===== src/rtl/alu_ctrl_pkg.sv =====
// Shared encodings for the ALU issue stage: ALU control codes, the opcode and
// funct values the decoder understands, and the layout of one FIFO entry.
package alu_ctrl_pkg;

   // ALU control codes
   localparam logic [3:0] ALU_AND  = 4'd0;
   localparam logic [3:0] ALU_OR   = 4'd1;
   localparam logic [3:0] ALU_ADD  = 4'd2;
   localparam logic [3:0] ALU_NOR  = 4'd3;
   localparam logic [3:0] ALU_XOR  = 4'd4;
   localparam logic [3:0] ALU_SUB  = 4'd6;
   localparam logic [3:0] ALU_SLT  = 4'd7;
   localparam logic [3:0] ALU_JUMP = 4'd8;
   localparam logic [3:0] ALU_MUL  = 4'd9;
   localparam logic [3:0] ALU_SLL  = 4'd10;
   localparam logic [3:0] ALU_SGT  = 4'd11;
   localparam logic [3:0] ALU_CLZO = 4'd12;
   localparam logic [3:0] ALU_ROTR = 4'd13;

   // Primary opcodes
   localparam logic [5:0] OP_RTYPE    = 6'h00;
   localparam logic [5:0] OP_J        = 6'h02;
   localparam logic [5:0] OP_JAL      = 6'h03;
   localparam logic [5:0] OP_BEQ      = 6'h04;
   localparam logic [5:0] OP_BNE      = 6'h05;
   localparam logic [5:0] OP_ADDI     = 6'h08;
   localparam logic [5:0] OP_ADDIU    = 6'h09;
   localparam logic [5:0] OP_SLTI     = 6'h0A;
   localparam logic [5:0] OP_ANDI     = 6'h0C;
   localparam logic [5:0] OP_ORI      = 6'h0D;
   localparam logic [5:0] OP_XORI     = 6'h0E;
   localparam logic [5:0] OP_LUI      = 6'h0F;
   localparam logic [5:0] OP_SPECIAL2 = 6'h1C;
   localparam logic [5:0] OP_LW       = 6'h23;
   localparam logic [5:0] OP_SW       = 6'h2B;

   // R-type funct values
   localparam logic [5:0] FN_SLL  = 6'h00;
   localparam logic [5:0] FN_ROTR = 6'h02;
   localparam logic [5:0] FN_JR   = 6'h08;
   localparam logic [5:0] FN_ADD  = 6'h20;
   localparam logic [5:0] FN_ADDU = 6'h21;
   localparam logic [5:0] FN_SUB  = 6'h22;
   localparam logic [5:0] FN_SUBU = 6'h23;
   localparam logic [5:0] FN_AND  = 6'h24;
   localparam logic [5:0] FN_OR   = 6'h25;
   localparam logic [5:0] FN_XOR  = 6'h26;
   localparam logic [5:0] FN_NOR  = 6'h27;
   localparam logic [5:0] FN_SLT  = 6'h2A;

   // SPECIAL2 funct values
   localparam logic [5:0] FN_MUL = 6'h02;
   localparam logic [5:0] FN_CLZ = 6'h20;
   localparam logic [5:0] FN_CLO = 6'h21;

   // rs field value that turns funct 0x02 into a rotate
   localparam logic [4:0] RS_ROTR = 5'd1;

   // One buffered operation: control + A + B + illegal flag
   localparam int ENTRY_W = 4 + 32 + 32 + 1;

   typedef struct packed {
      logic [3:0]  ctrl;
      logic [31:0] a;
      logic [31:0] b;
      logic        illegal;
   } entry_t;

endpackage


===== src/rtl/alu_op_decode.sv =====
// Combinational decode of instruction fields into ALU control and operands.
// Unsupported encodings come out as Illegal=1 with control and operands zeroed.
module alu_op_decode
   import alu_ctrl_pkg::*;
(
   input  logic [5:0]  Opcode,
   input  logic [5:0]  Funct,
   input  logic [4:0]  RsField,
   input  logic [4:0]  Shamt,
   input  logic [15:0] Imm16,
   input  logic [31:0] RsData,
   input  logic [31:0] RtData,
   output logic [3:0]  ALUControl,
   output logic [31:0] A,
   output logic [31:0] B,
   output logic        Illegal
);

   logic [31:0] se, ze, sh;
   logic [3:0]  ctrl;
   logic [31:0] a, b;
   logic        bad;

   assign se = {{16{Imm16[15]}}, Imm16};
   assign ze = {16'h0000, Imm16};
   assign sh = {27'd0, Shamt};

   // Opcode/funct to control and operand selection; bad encodings flagged
   always_comb begin
      ctrl = ALU_AND;
      a    = RsData;
      b    = 32'd0;
      bad  = 1'b0;
      case (Opcode)
         OP_RTYPE: begin
            b = RtData;
            case (Funct)
               FN_AND:          ctrl = ALU_AND;
               FN_OR:           ctrl = ALU_OR;
               FN_ADD, FN_ADDU: ctrl = ALU_ADD;
               FN_SUB, FN_SUBU: ctrl = ALU_SUB;
               FN_NOR:          ctrl = ALU_NOR;
               FN_XOR:          ctrl = ALU_XOR;
               FN_SLT:          ctrl = ALU_SLT;
               FN_SLL: begin
                  ctrl = ALU_SLL;
                  a    = RtData;
                  b    = sh;
               end
               FN_ROTR: begin
                  ctrl = ALU_ROTR;
                  a    = RtData;
                  b    = sh;
                  bad  = (RsField != RS_ROTR);
               end
               FN_JR: begin
                  ctrl = ALU_JUMP;
                  b    = 32'd0;
               end
               default: bad = 1'b1;
            endcase
         end
         OP_SPECIAL2: begin
            case (Funct)
               FN_MUL: begin
                  ctrl = ALU_MUL;
                  b    = RtData;
               end
               FN_CLO: begin
                  ctrl = ALU_CLZO;
                  b    = 32'd1;
               end
               FN_CLZ: ctrl = ALU_CLZO;
               default: bad = 1'b1;
            endcase
         end
         OP_ADDI, OP_ADDIU, OP_LW, OP_SW: begin
            ctrl = ALU_ADD;
            b    = se;
         end
         OP_SLTI: begin
            ctrl = ALU_SLT;
            b    = se;
         end
         OP_ANDI: begin
            ctrl = ALU_AND;
            b    = ze;
         end
         OP_ORI: begin
            ctrl = ALU_OR;
            b    = ze;
         end
         OP_XORI: begin
            ctrl = ALU_XOR;
            b    = ze;
         end
         OP_BEQ, OP_BNE: begin
            ctrl = ALU_SUB;
            b    = RtData;
         end
         OP_LUI: begin
            ctrl = ALU_SLL;
            a    = ze;
            b    = 32'd16;
         end
         OP_J, OP_JAL: begin
            ctrl = ALU_JUMP;
            a    = 32'd0;
         end
         default: bad = 1'b1;
      endcase
   end

   // Illegal entries still flow through the FIFO, but carry no operands
   always_comb begin
      Illegal    = bad;
      ALUControl = bad ? ALU_AND : ctrl;
      A          = bad ? 32'd0   : a;
      B          = bad ? 32'd0   : b;
   end

endmodule


===== src/rtl/alu_op_issue.sv =====
// Issue stage: decodes an accepted instruction and buffers it in a small FIFO
// whose head drives the ALU. Outputs are purely registered-state driven, so
// input-to-output is never combinational.
module alu_op_issue
   import alu_ctrl_pkg::*;
#(
   parameter int DEPTH = 2,
   parameter int CNT_W = 16
) (
   input  logic             Clk,
   input  logic             Reset,
   input  logic             Flush,
   input  logic             InValid,
   output logic             InReady,
   input  logic [5:0]       Opcode,
   input  logic [5:0]       Funct,
   input  logic [4:0]       RsField,
   input  logic [4:0]       Shamt,
   input  logic [15:0]      Imm16,
   input  logic [31:0]      RsData,
   input  logic [31:0]      RtData,
   output logic             OutValid,
   input  logic             OutReady,
   output logic [3:0]       ALUControl,
   output logic [31:0]      A,
   output logic [31:0]      B,
   output logic             Illegal,
   output logic [CNT_W-1:0] IssueCount
);

   localparam int PW = (DEPTH > 1) ? $clog2(DEPTH) : 1;
   localparam int CW = PW + 1;

   entry_t             dec;
   entry_t             head;
   logic [ENTRY_W-1:0] mem [DEPTH];
   logic [PW-1:0]      wr_ptr, rd_ptr;
   logic [CW-1:0]      count;
   logic               push, pop;

   alu_op_decode u_dec (
      .Opcode     (Opcode),
      .Funct      (Funct),
      .RsField    (RsField),
      .Shamt      (Shamt),
      .Imm16      (Imm16),
      .RsData     (RsData),
      .RtData     (RtData),
      .ALUControl (dec.ctrl),
      .A          (dec.a),
      .B          (dec.b),
      .Illegal    (dec.illegal)
   );

   assign InReady  = (count < CW'(DEPTH));
   assign OutValid = (count != '0);
   assign push     = InValid && InReady;
   assign pop      = OutValid && OutReady;

   // Entry storage; a push coinciding with Flush is dropped
   always_ff @(posedge Clk) begin
      if (push && !Flush)
         mem[wr_ptr] <= dec;
   end

   // Pointers and occupancy; Flush empties the FIFO next cycle
   always_ff @(posedge Clk or posedge Reset) begin
      if (Reset) begin
         wr_ptr <= '0;
         rd_ptr <= '0;
         count  <= '0;
      end else if (Flush) begin
         wr_ptr <= '0;
         rd_ptr <= '0;
         count  <= '0;
      end else begin
         if (push)
            wr_ptr <= wr_ptr + PW'(1);
         if (pop)
            rd_ptr <= rd_ptr + PW'(1);
         case ({push, pop})
            2'b10:   count <= count + CW'(1);
            2'b01:   count <= count - CW'(1);
            default: count <= count;
         endcase
      end
   end

   // Completed output handshakes; a pop during Flush still counts
   always_ff @(posedge Clk or posedge Reset) begin
      if (Reset)
         IssueCount <= '0;
      else if (pop)
         IssueCount <= IssueCount + CNT_W'(1);
   end

   // Head view, forced to zero when empty so reset clears it immediately
   always_comb begin
      head = OutValid ? entry_t'(mem[rd_ptr]) : '0;
      ALUControl = head.ctrl;
      A          = head.a;
      B          = head.b;
      Illegal    = head.illegal;
   end

endmodule


===== config.mk =====
export PLATFORM = ihp-sg13g2
export DESIGN_NAME = alu_op_issue
export DESIGN_NICKNAME = d
export VERILOG_FILES = /design/src/rtl/alu_ctrl_pkg.sv /design/src/rtl/alu_op_decode.sv /design/src/rtl/alu_op_issue.sv
export SDC_FILE = /design/constraint.sdc
export NUM_CORES = 1
export LEC_CHECK = 0
export ABC_AREA = 1
export BUFFER_PORTS_ARGS = -buffer_cell sg13g2_buf_4
export CORE_UTILIZATION = 55
export CTS_CLUSTER_SIZE = 7
export DETAILED_ROUTE_END_ITERATION = 8
export PLACE_DENSITY_LB_ADDON = 0.05
export SLEW_MARGIN = 20
export SYNTH_ARGS = -nofsm -noshare
export SYNTH_HDL_FRONTEND = slang
export SYNTH_SLANG_ARGS = --single-unit

===== constraint.sdc =====
create_clock -name Clk -period 1.3 [get_ports Clk]
set_clock_uncertainty 0.1 [all_clocks]
set_input_delay 0.065 -clock Clk [delete_from_list [all_inputs] [get_ports Clk]]
set_output_delay 0.065 -clock Clk [all_outputs]
set_load 0.01 [all_outputs]

==> metrics.cfg, run 1 <==
[setup_path]
worst_setup_path_end_kind=flip-flop
r2r_start=count[1]$_DFFE_PP0P_
startpoint_type=flip-flop
crit_type=flip-flop to flip-flop
crit_arrival_ns=1.67
worstPathRequired_ns=1.46
crit_start=count[1]$_DFFE_PP0P_
crit_fanout=6

[timing]
rsz0062_at_grt=true
setup_viol=103
setup_slack_ns=-0.207
fmax_mhz=663
slew_headroom_pct=88.4
worst_pin_slew_ns=0.290
drv_fanout=1
hold_violations=0
timing.final.crit_period_ns=1.51
finalCritPeriodShare_pct=116
finalSetupTns_ns=-6.97
drv_slew=0
holdWs_ns=0.000981

[grt]
grt_pass1_wl_um=75400
grt_use_metal2_pct=39.5
grt_pass1_vias=10300
grt.metal4_usage_pct=2.64
grt_use_total_pct=15.0
grt.overflow.total=0
grt_max_degree=17
grt_antenna_before_repair=0
grt-busiest-layer=Metal2
use_metal3_pct=20.4

[power]
power.total_mw=21.2
peakVddDrop_mv=14.5
p_per_area_nw_per_um2=789
p_leak_nw=516

[cts]
htreeDepth=5
cts_max_path_buffers=3
cts_tree=done
numClockSinks=158
cts_buffers=49
root_buffer=buf_8
clk_latency_ns=0.38
clk_pin_slew_ns=0.03

[synthesis]
synth_xor_area_share_pct=0.866
synth_area_leader_cell=dfrbpq_1
netlist_area_um2=16800
yosys-top-cells-area=dfrbpq_1 46%, nand2_1 17%, nand3_1 6.0%
syn_area_per_cell_um2=13.8
synth_comb_area_leader=simple AND/OR/NAND/NOR gates
synth-seq-area-share_pct=46.2
synth_cells=1211
synth.area.mux_share_pct=0
ys_ff_latch=158
synthDistinctLibCells=32
yosys_warnings=1
yosysTopAreaCellShare_pct=46.2
yosys.area_share.simple_pct=32.2
synth_ff_type=dfrbpq_1
synth-compound-area-share_pct=11.1

[floorplanning]
taps=0
die-area_um2=43900
coreArea_um2=29600
die_h_um=210
initial_core_util_pct=56.6
fp.dieW_um=210
rows=45
io_pins=194

[hold_path]
holdCritStartpoint=Shamt[3]
worstHoldPathType=primary input to flip-flop

[placed_design]
post-dp-hpwl_um=34600
io_buffer_count=193
placed_area_um2=21700
gp_congestion=0.578
pre_cts_slack_ns=-0.106

[layout]
area_growth_pct=59.8
nets=1942
antenna_cells=0
postLayoutCellArea_um2=26800
final_layout_size_suffix_gt1_share_pct=30.0

[detailed_routing]
drtPass1Iterations=5
drt_wl_total_um=60700
vias=11600
drc_errors=0
first_iter_violations=1248
wl_per_cell_um=33.1
antenna_left=0
viasPerCell=6.32

[outcome]
outcome=finished with violations
violations=max-fanout violations, negative setup slack

[run]
maxCapViolCount=0

-- registers in the layout, indices dropped and copies added (netlist names) --
signal / flops
mem: 138
wr_ptr: 1
IssueCount: 16
rd_ptr: 1
count: 2
-- area by class of cell --
class                   count  area, um^2
clock buffers              49        1500
multi-input cells         863        7740
repair buffers            520        8190
tie cells                 138        1000
flip-flops and latches    158        7750
fillers                   777        2840
clock inverters             2        10.9
inverters                 105         608
-- layer usage --
layer | wire [um] | part of all wire, %
Metal4 | 8760 | 14
Metal2 | 29500 | 49
Metal5 | 107 | 0.18
Metal3 | 22300 | 37
-- critical path, stage by stage, from the launching register on --
cell and delay, ns:
dfrbpq_2 0.20, nor2_2 0.06, buf_1 0.08, buf_2 0.08
nor2_2 0.13, nand4_1 0.24, nor3_2 0.19, nand4_1 0.19
xnor2_1 0.13
-- cell usage after synthesis, types with 6 or more instances --
cell,number
nand2_1,386
buf_4,12
nor2_1,34
buf_8,8
buf_1,37
nand2_2,65
inv_1,99
nand3_1,111
nor2_2,25
buf_2,23
nor2b_1,12
o21ai_1,77
xnor2_1,6
a21oi_1,86
a22oi_1,33
dfrbpq_1,158
-- cells by family (layout without fill, tap and decap cells) --
kind of cell / count (synthesis) / count (layout)
flops: 158 / 158
other cells: 1 / 138
xor+xnor: 10 / 10
simple gates: 655 / 655
compound gates: 198 / 198
buf+inv: 189 / 676
-- layout by cell type (no fill, tap or decap), types with 6 or more instances in the layout --
| master | Yosys | routed |
|---|---|---|
| nand2_1 | 386 | 378 |
| buf_4 | 12 | 182 |
| dfrbpq_1 | 158 | 155 |
| tiehi | 1 | 138 |
| buf_8 | 8 | 117 |
| nand3_1 | 111 | 111 |
| buf_1 | 37 | 108 |
| inv_1 | 99 | 97 |
| dlygate4sd3_1 | 0 | 86 |
| o21ai_1 | 77 | 77 |
| nand2_2 | 65 | 73 |
| a21oi_2 | 1 | 47 |
| a21oi_1 | 86 | 40 |
| buf_16 | 4 | 39 |
| buf_2 | 23 | 37 |
| nor2_2 | 25 | 34 |
| a22oi_1 | 33 | 33 |
| nor2_1 | 34 | 25 |
| nor2b_1 | 12 | 10 |
| inv_2 | 5 | 7 |
| xnor2_1 | 6 | 6 |
-- worst paths after layout --
| check | end | slack, ns | cells past startpoint |
|---|---|---|---|
| hold / removal | mem[1][4]$_DFFE_PP_ | 0.001 | 6 |
| max in group asynchronous | IssueCount[13]$_DFFE_PP0P_ | 0.42 | 4 |
| hold reg to reg | IssueCount[15]$_DFFE_PP0P_ | 0.18 | 1 |
| setup / recovery | IssueCount[15]$_DFFE_PP0P_ | -0.21 | 8 |
| min in group asynchronous | IssueCount[9]$_DFFE_PP0P_ | 0.33 | 3 |
| setup reg to reg | IssueCount[15]$_DFFE_PP0P_ | -0.21 | 8 |
-- through the flow --
step / util, % / instances
after global placement: 73.3 / 1651
after global routing: 90.4 / 1835
final: 90.4 / 1835
after floorplan: - / 1348
after CTS: 86.7 / 1803
after detailed placement: 73.4 / 1652
-- power by group --
group | internal [mW] | switching (mW)
clock network | 3.66 | 1.82
logic | 3.89 | 3.41
registers | 7.93 | 0.440
-- repair_timing --
item / 4_1_cts / 5_1_grt
setup endpoints to repair: 107 / 214
hold buffers: 87 / 0
endpoints found under the hold margin: 137 / 0
setup buffers: 13 / 36
pin swaps: 17 / 39
gates resized for setup: 126 / 125
Power figures use the tool's default switching activity.
==> inputs of run 2 (changes only) <==
- CORE_UTILIZATION: 55 -> 57
- SETUP_SLACK_MARGIN: unset -> 0.05
==> run 2 against run 1 <==
Compared with the run above:
- the flow still finishes with violations (max-fanout violations, negative setup slack)
- critical path depth is the same
- setup slack lost 0.036 ns
- sequential share of layout area shrank 0.81 points
- register-to-register slack lost 0.04 ns
- count of clock-buffer cells in the layout is the same
- power grew 5.7%
- routed wire length grew 21%
- global-route usage grew 3.3 points
- cell area grew 3.0%
- sequential power grew 1%
- critical path type unchanged
==> metrics.cfg, run 2 (synthesized netlist as in run 1, its figures left out) <==
[outcome]
outcome=finished with violations
violations=max-fanout violations, negative setup slack

[setup_path]
path_common_cell=nand4_1
r2r_end=IssueCount[15]$_DFFE_PP0P_
path_buf_inv=2  ; unchanged
slowest_delay_ns=0.21  ; -0.03 ns
slowest_stage=dfrbpq_2
crit_type=flip-flop to flip-flop
rrSetupSlack_ns=-0.24  ; -0.04 ns
worstPathRequired_ns=1.46  ; about the same
cpLargestDelayFamily=simple AND/OR/NAND/NOR gates
r2r_start=IssueCount[5]$_DFFE_PP0P_
crit_fanout=3  ; -3
rr_worst_depth=8  ; unchanged
crit_path_cell_trace=nand3_1, nor2_1, nand4_1, buf_2, nor3_2, buf_1, nand4_1, xnor2_1
crit_arrival_ns=1.70  ; +0.03 ns
startpoint_type=flip-flop
worst_setup_path_end_kind=flip-flop

[floorplanning]
taps=0  ; unchanged
coreArea_um2=29100  ; -1.9%
fp.dieW_um=207  ; -1.5%
initial_core_util_pct=57.7  ; +1.1 points
die_h_um=207  ; -1.5%
rows=45  ; unchanged
io_pins=194  ; unchanged
die-area_um2=42600  ; -2.9%

[power]
power.total_mw=22.4  ; +5.7%
peakVddDrop_mv=10.8  ; -26%
p_leak_nw=498  ; -3.4%
p_per_area_nw_per_um2=810  ; +2.6%

[cts]
clk_pin_slew_ns=0.03  ; about the same
cts_max_path_buffers=3  ; unchanged
cts_buffers=49  ; unchanged
htreeDepth=5  ; unchanged
cts_tree=done
clk_latency_ns=0.38  ; about the same
root_buffer=buf_8
numClockSinks=158  ; unchanged

[timing]
finalCritPeriodShare_pct=119  ; +2.8 points
hold_violations=0  ; unchanged
holdWs_ns=0.0995  ; +0.0986 ns
setup_slack_ns=-0.244  ; -0.0364 ns
slew_headroom_pct=90.0  ; +1.6 points
worst_pin_slew_ns=0.250  ; -0.0407 ns
drv_slew=0  ; unchanged
drv_fanout=1  ; unchanged
timing.final.crit_period_ns=1.54  ; +0.0364 ns
setup_viol=114  ; +11%
fmax_mhz=648  ; -2.4%
rsz0062_at_grt=true

[layout]
nets=1960  ; +0.93%
area_growth_pct=64.7
reg.largest.list=mem x138, IssueCount x16, count x2
fillers=443  ; -43%
regMostFlops=mem
final_layout_size_suffix_gt1_share_pct=32.6  ; +2.6 points
layout_common_cells=363 x nand2_1, 176 x buf_4, 149 x dfrbpq_1
layout_commonest_cell=nand2_1
largest_register_ffs=138  ; unchanged
antenna_cells=0  ; unchanged
postLayoutCellArea_um2=27600  ; +3.0%

[grt]
grt_pass1_wl_um=87300  ; +16%
grt_use_total_pct=18.3  ; +3.3 points
grt_max_degree=17  ; unchanged
grt.overflow.total=0  ; unchanged
grt_antenna_before_repair=0  ; unchanged
grt_pass1_vias=11200  ; +8.4%

[hold_path]
holdCritStartpoint=Shamt[0]
min_to=mem[0][1]$_DFFE_PP_
hold_depth=7  ; +1
worstHoldPathType=primary input to flip-flop

[detailed_routing]
vias=13100  ; +13%
drc_errors=0  ; unchanged
wirelength_metal2_um=31000  ; +5.0%
viasPerCell=7.05  ; +11%
wl_per_cell_um=39.7  ; +20%
drtPass1Iterations=7  ; +2
metal4_length_um=16400  ; +88%
drt_wl_total_um=73700  ; +21%
first_iter_violations=1854  ; +49%
antenna_left=0  ; unchanged
metal3_length_um=26000  ; +17%

[placed_design]
post-dp-hpwl_um=35100  ; +1.3%
gp_congestion=0.589  ; +1.8%
placed_area_um2=21900  ; +0.58%
io_buffer_count=193  ; unchanged
pre_cts_slack_ns=-0.124  ; -0.0184 ns

[run]
maxCapViolCount=0  ; unchanged

## run 2: changes by cell type in the layout (fill, tap and decap cells not counted), sizes merged
cell,previous run,this run
buf,483,502
dlygate4sd3,86,85
## run 2: area by class of cell
class	instances	area [um^2]	area share [%]
Tie cell	138	1000	3.63
Multi-Input combinational cell	863	7850	28.5
Clock buffer	49	1500	5.45
Clock inverter	2	10.9	0.0394
Timing Repair Buffer	538	8870	32.1
Sequential cell	158	7760	28.1
Inverter	105	611	2.21
## run 2: worst max-delay path by stage
stage / slack (ns) / depth (start not counted) / from / to
finish: -0.24 / 8 / IssueCount[5]$_DFFE_PP0P_ / IssueCount[15]$_DFFE_PP0P_
CTS: -0.08 / 7 / rd_ptr$_DFFE_PP0P_ / A[10]
detailed placement: -0.12 / 11 / Opcode[5] / mem[1][7]$_DFFE_PP_
floorplan: 0.11 / 7 / IssueCount[1]$_DFFE_PP0P_ / IssueCount[15]$_DFFE_PP0P_
global route: -0.28 / 8 / IssueCount[5]$_DFFE_PP0P_ / IssueCount[15]$_DFFE_PP0P_
global placement: -0.09 / 11 / Opcode[5] / mem[0][7]$_DFFE_PP_
## run 2: tightest hold or removal path, stage by stage
cell     delay [ns]
buf_4          0.06
inv_1          0.04
o21ai_1        0.10
nor2_1         0.05
nand2_2        0.06
nand3_1        0.08
nand2_1        0.05
## run 2: stage by stage
step | instances | utilization [%] | TNS (ns)
2_1_floorplan | 1348 | - | 0
3_3_place_gp | 1669 | 75.2 | -5.30
3_5_place_dp | 1669 | 75.2 | -8.25
4_1_cts | 1822 | 90.5 | -1.57
5_1_grt | 1853 | 95.0 | -13.45
6_report | 1853 | 95.0 | -6.37
## run 2: report_power, final
group / internal, mW / switching [mW]
Combinational: 4.34 / 3.96
Sequential: 7.95 / 0.498
Clock: 3.66 / 1.95
Total: 15.9 / 6.40
## run 2: what timing repair did
action                     4_1_cts  5_1_grt
hold endpoints to repair       134        0
hold buffers                    85        0
setup endpoints to repair      189      204
setup buffers                   17       35
gates resized for setup        181      156
pin swaps                       33       55
## run 2: layer usage
layer | up-vias | share of wire (%) | global-route usage [%]
Metal1 | 5154 | - | -
Metal3 | 1749 | 35 | 23.9
Metal2 | 6097 | 42 | 48.2
Metal5 | - | 0.31 | 0
Metal4 | 57 | 22 | 4.45
==> inputs of run 3 (changes only) <==
- SETUP_SLACK_MARGIN: 0.05 -> unset
==> run 3 against run 2 <==
Compared with the run above:
- the flow still finishes with violations (max-fanout violations, negative setup slack)
- setup slack improved by 0.057 ns
- maximum frequency increased by 3.8%
- critical path depth decreased by 1
- sequential power is 0.6% lower
- die area did not move
- first-iteration DRC count decreased by 8.1%
- critical path type unchanged
==> metrics.cfg, run 3 (synthesized netlist as in run 1, its figures left out) <==
[hold_path]
holdCritStartpoint=RsData[29]
worstHoldPathType=primary input to flip-flop
min_to=mem[1][62]$_DFFE_PP_
hold_depth=6  ; -1

[timing]
fmax_mhz=672  ; +3.8%
setup_slack_ns=-0.187  ; +0.0567 ns
setup_viol=190  ; +67%
slew_headroom_pct=89.0  ; -1.1 points
timing.final.crit_period_ns=1.49  ; -0.0567 ns
drv_fanout=1  ; unchanged
hold_violations=0  ; unchanged
rsz0062_at_grt=true
finalSetupTns_ns=-8.86  ; -2.49 ns
drv_slew=0  ; unchanged
worst_pin_slew_ns=0.276  ; +0.0264 ns
finalCritPeriodShare_pct=114  ; -4.4 points

[cts]
htreeDepth=5  ; unchanged
clk_pin_slew_ns=0.03  ; about the same
numClockSinks=158  ; unchanged
root_buffer=buf_8
cts_max_path_buffers=3  ; unchanged
cts_buffers=49  ; unchanged
cts_tree=done
clk_latency_ns=0.39  ; about the same

[setup_path]
startpoint_type=flip-flop
r2r_start=IssueCount[0]$_DFFE_PP0P_
path_common_cell=nand4_1
crit_path_cell_trace=nand3_1, nor2_1, nand4_1, nor3_2, buf_1, nand4_1, xnor2_1
slowest_delay_ns=0.23  ; +0.02 ns
worstPathRequired_ns=1.46  ; about the same
rrSetupSlack_ns=-0.19  ; +0.06 ns
crit_type=flip-flop to flip-flop
worst_setup_path_end_kind=flip-flop
crit_arrival_ns=1.65  ; -0.05 ns
slowest_stage=nand4_1
rr_worst_depth=7  ; -1
r2r_end=IssueCount[15]$_DFFE_PP0P_
crit_fanout=3  ; unchanged

[placed_design]
io_buffer_count=193  ; unchanged
post-dp-hpwl_um=35100  ; unchanged
gp_congestion=0.589  ; unchanged

[outcome]
outcome=finished with violations
violations=max-fanout violations, negative setup slack

[grt]
grt_max_degree=17  ; unchanged
grt.overflow.total=0  ; unchanged
grt_pass1_vias=10800  ; -3.2%
grt_use_total_pct=17.0  ; -1.3 points
grt_pass1_wl_um=81200  ; -6.9%
grt_antenna_before_repair=0  ; unchanged

[detailed_routing]
antenna_left=0  ; unchanged
drt_wl_total_um=66700  ; -9.4%
viasPerCell=6.83  ; -3.1%
vias=12600  ; -3.7%
drtPass1Iterations=5  ; -2
wl_per_cell_um=36.2  ; -8.9%
drc_errors=0  ; unchanged
first_iter_violations=1703  ; -8.1%

[layout]
fillers=638  ; +44%
final_layout_size_suffix_gt1_share_pct=30.8  ; -1.8 points
regMostFlops=mem
postLayoutCoreUtil_pct=92.6  ; -2.4 points
area_growth_pct=60.6
largest_register_ffs=138  ; unchanged
antenna_cells=0  ; unchanged
reg.largest.list=mem x138, IssueCount x16, count x2
layout_common_cells=378 x nand2_1, 188 x buf_4, 150 x dfrbpq_1
layout_commonest_cell=nand2_1
nets=1949  ; -0.56%

[power]
p_per_area_nw_per_um2=795  ; -1.8%
p_leak_nw=492  ; -1.2%
peakVddDrop_mv=14.4  ; +34%

[run]
maxCapViolCount=0  ; unchanged

[floorplanning]
die_h_um=207  ; unchanged
die-area_um2=42600  ; unchanged
rows=45  ; unchanged
coreArea_um2=29100  ; unchanged
fp.dieW_um=207  ; unchanged
taps=0  ; unchanged
io_pins=194  ; unchanged
initial_core_util_pct=57.7  ; unchanged

[run 3: cell types whose count changed in the layout (fill, tap and decap cells not counted), sizes merged]
cell,previous run,this run
buf,502,490
dlygate4sd3,85,86
[run 3: cell type report]
type / count / area [um^2] / share of cell area [%]
repair buffers: 527 / 8280 / 30.8
multi-input cells: 863 / 7760 / 28.8
clock buffers: 49 / 1500 / 5.59
tie cells: 138 / 1000 / 3.72
inverters: 105 / 606 / 2.25
clock inverters: 2 / 10.9 / 0.0404
flip-flops and latches: 158 / 7750 / 28.8
[run 3: layer usage]
layer / global-route usage [%] / up-vias / routed length, um / part of all wire (%)
Metal1: - / 5139 / - / -
Metal5: 0 / - / 416 / 0.62
Metal4: 3.81 / 62 / 12700 / 19
Metal2: 44.2 / 5911 / 29700 / 45
Metal3: 22.7 / 1468 / 23900 / 36
[run 3: how the worst max path moves through the flow]
stage                              start                    endpoint  slack, ns  cells after the start
2_1_floorplan  IssueCount[1]$_DFFE_PP0P_  IssueCount[15]$_DFFE_PP0P_       0.11                      7
3_3_place_gp                   Opcode[5]         mem[0][7]$_DFFE_PP_      -0.09                     11
3_5_place_dp                   Opcode[5]         mem[1][7]$_DFFE_PP_      -0.12                     11
4_1_cts               rd_ptr$_DFFE_PP0P_                       A[10]      -0.09                      7
5_1_grt               rd_ptr$_DFFE_PP0P_                        B[6]      -0.26                      7
6_report       IssueCount[0]$_DFFE_PP0P_  IssueCount[15]$_DFFE_PP0P_      -0.19                      7
[run 3: metrics by stage]
step	hold slack, ns	area [um^2]	power [mW]	setup slack (ns)	std cells
floorplan	0.0237	17800	10.3	0.106	1348
global placement	0.117	21900	12.8	-0.0882	1669
detailed placement	0.117	21900	12.9	-0.124	1669
CTS	0.0164	25800	19.6	-0.0858	1814
global route	-0.000452	26900	21.9	-0.264	1842
finish	0.0332	26900	21.4	-0.187	1842
[run 3: where the power goes]
group,internal (mW),switching (mW)
Combinational,3.84,3.65
Sequential,7.95,0.459
Clock,3.66,1.86
Total,15.4,5.97
[run 3: repair_timing]
action | 4_1_cts | 5_1_grt
setup buffers | 8 | 32
setup endpoints to repair | 98 | 216
endpoints found under the hold margin | 134 | 5
gates resized for setup | 137 | 128
pin swaps | 17 | 54
hold buffers | 86 | 3
[run 3: worst max-delay path, delay by kind of cell (launching register included)]
family | cells | cell delay, ns
buffers and inverters | 1 | 0.12
xor gates and xnor gates | 1 | 0.13
and+or+nand+nor | 5 | 0.82
DFF | 1 | 0.20
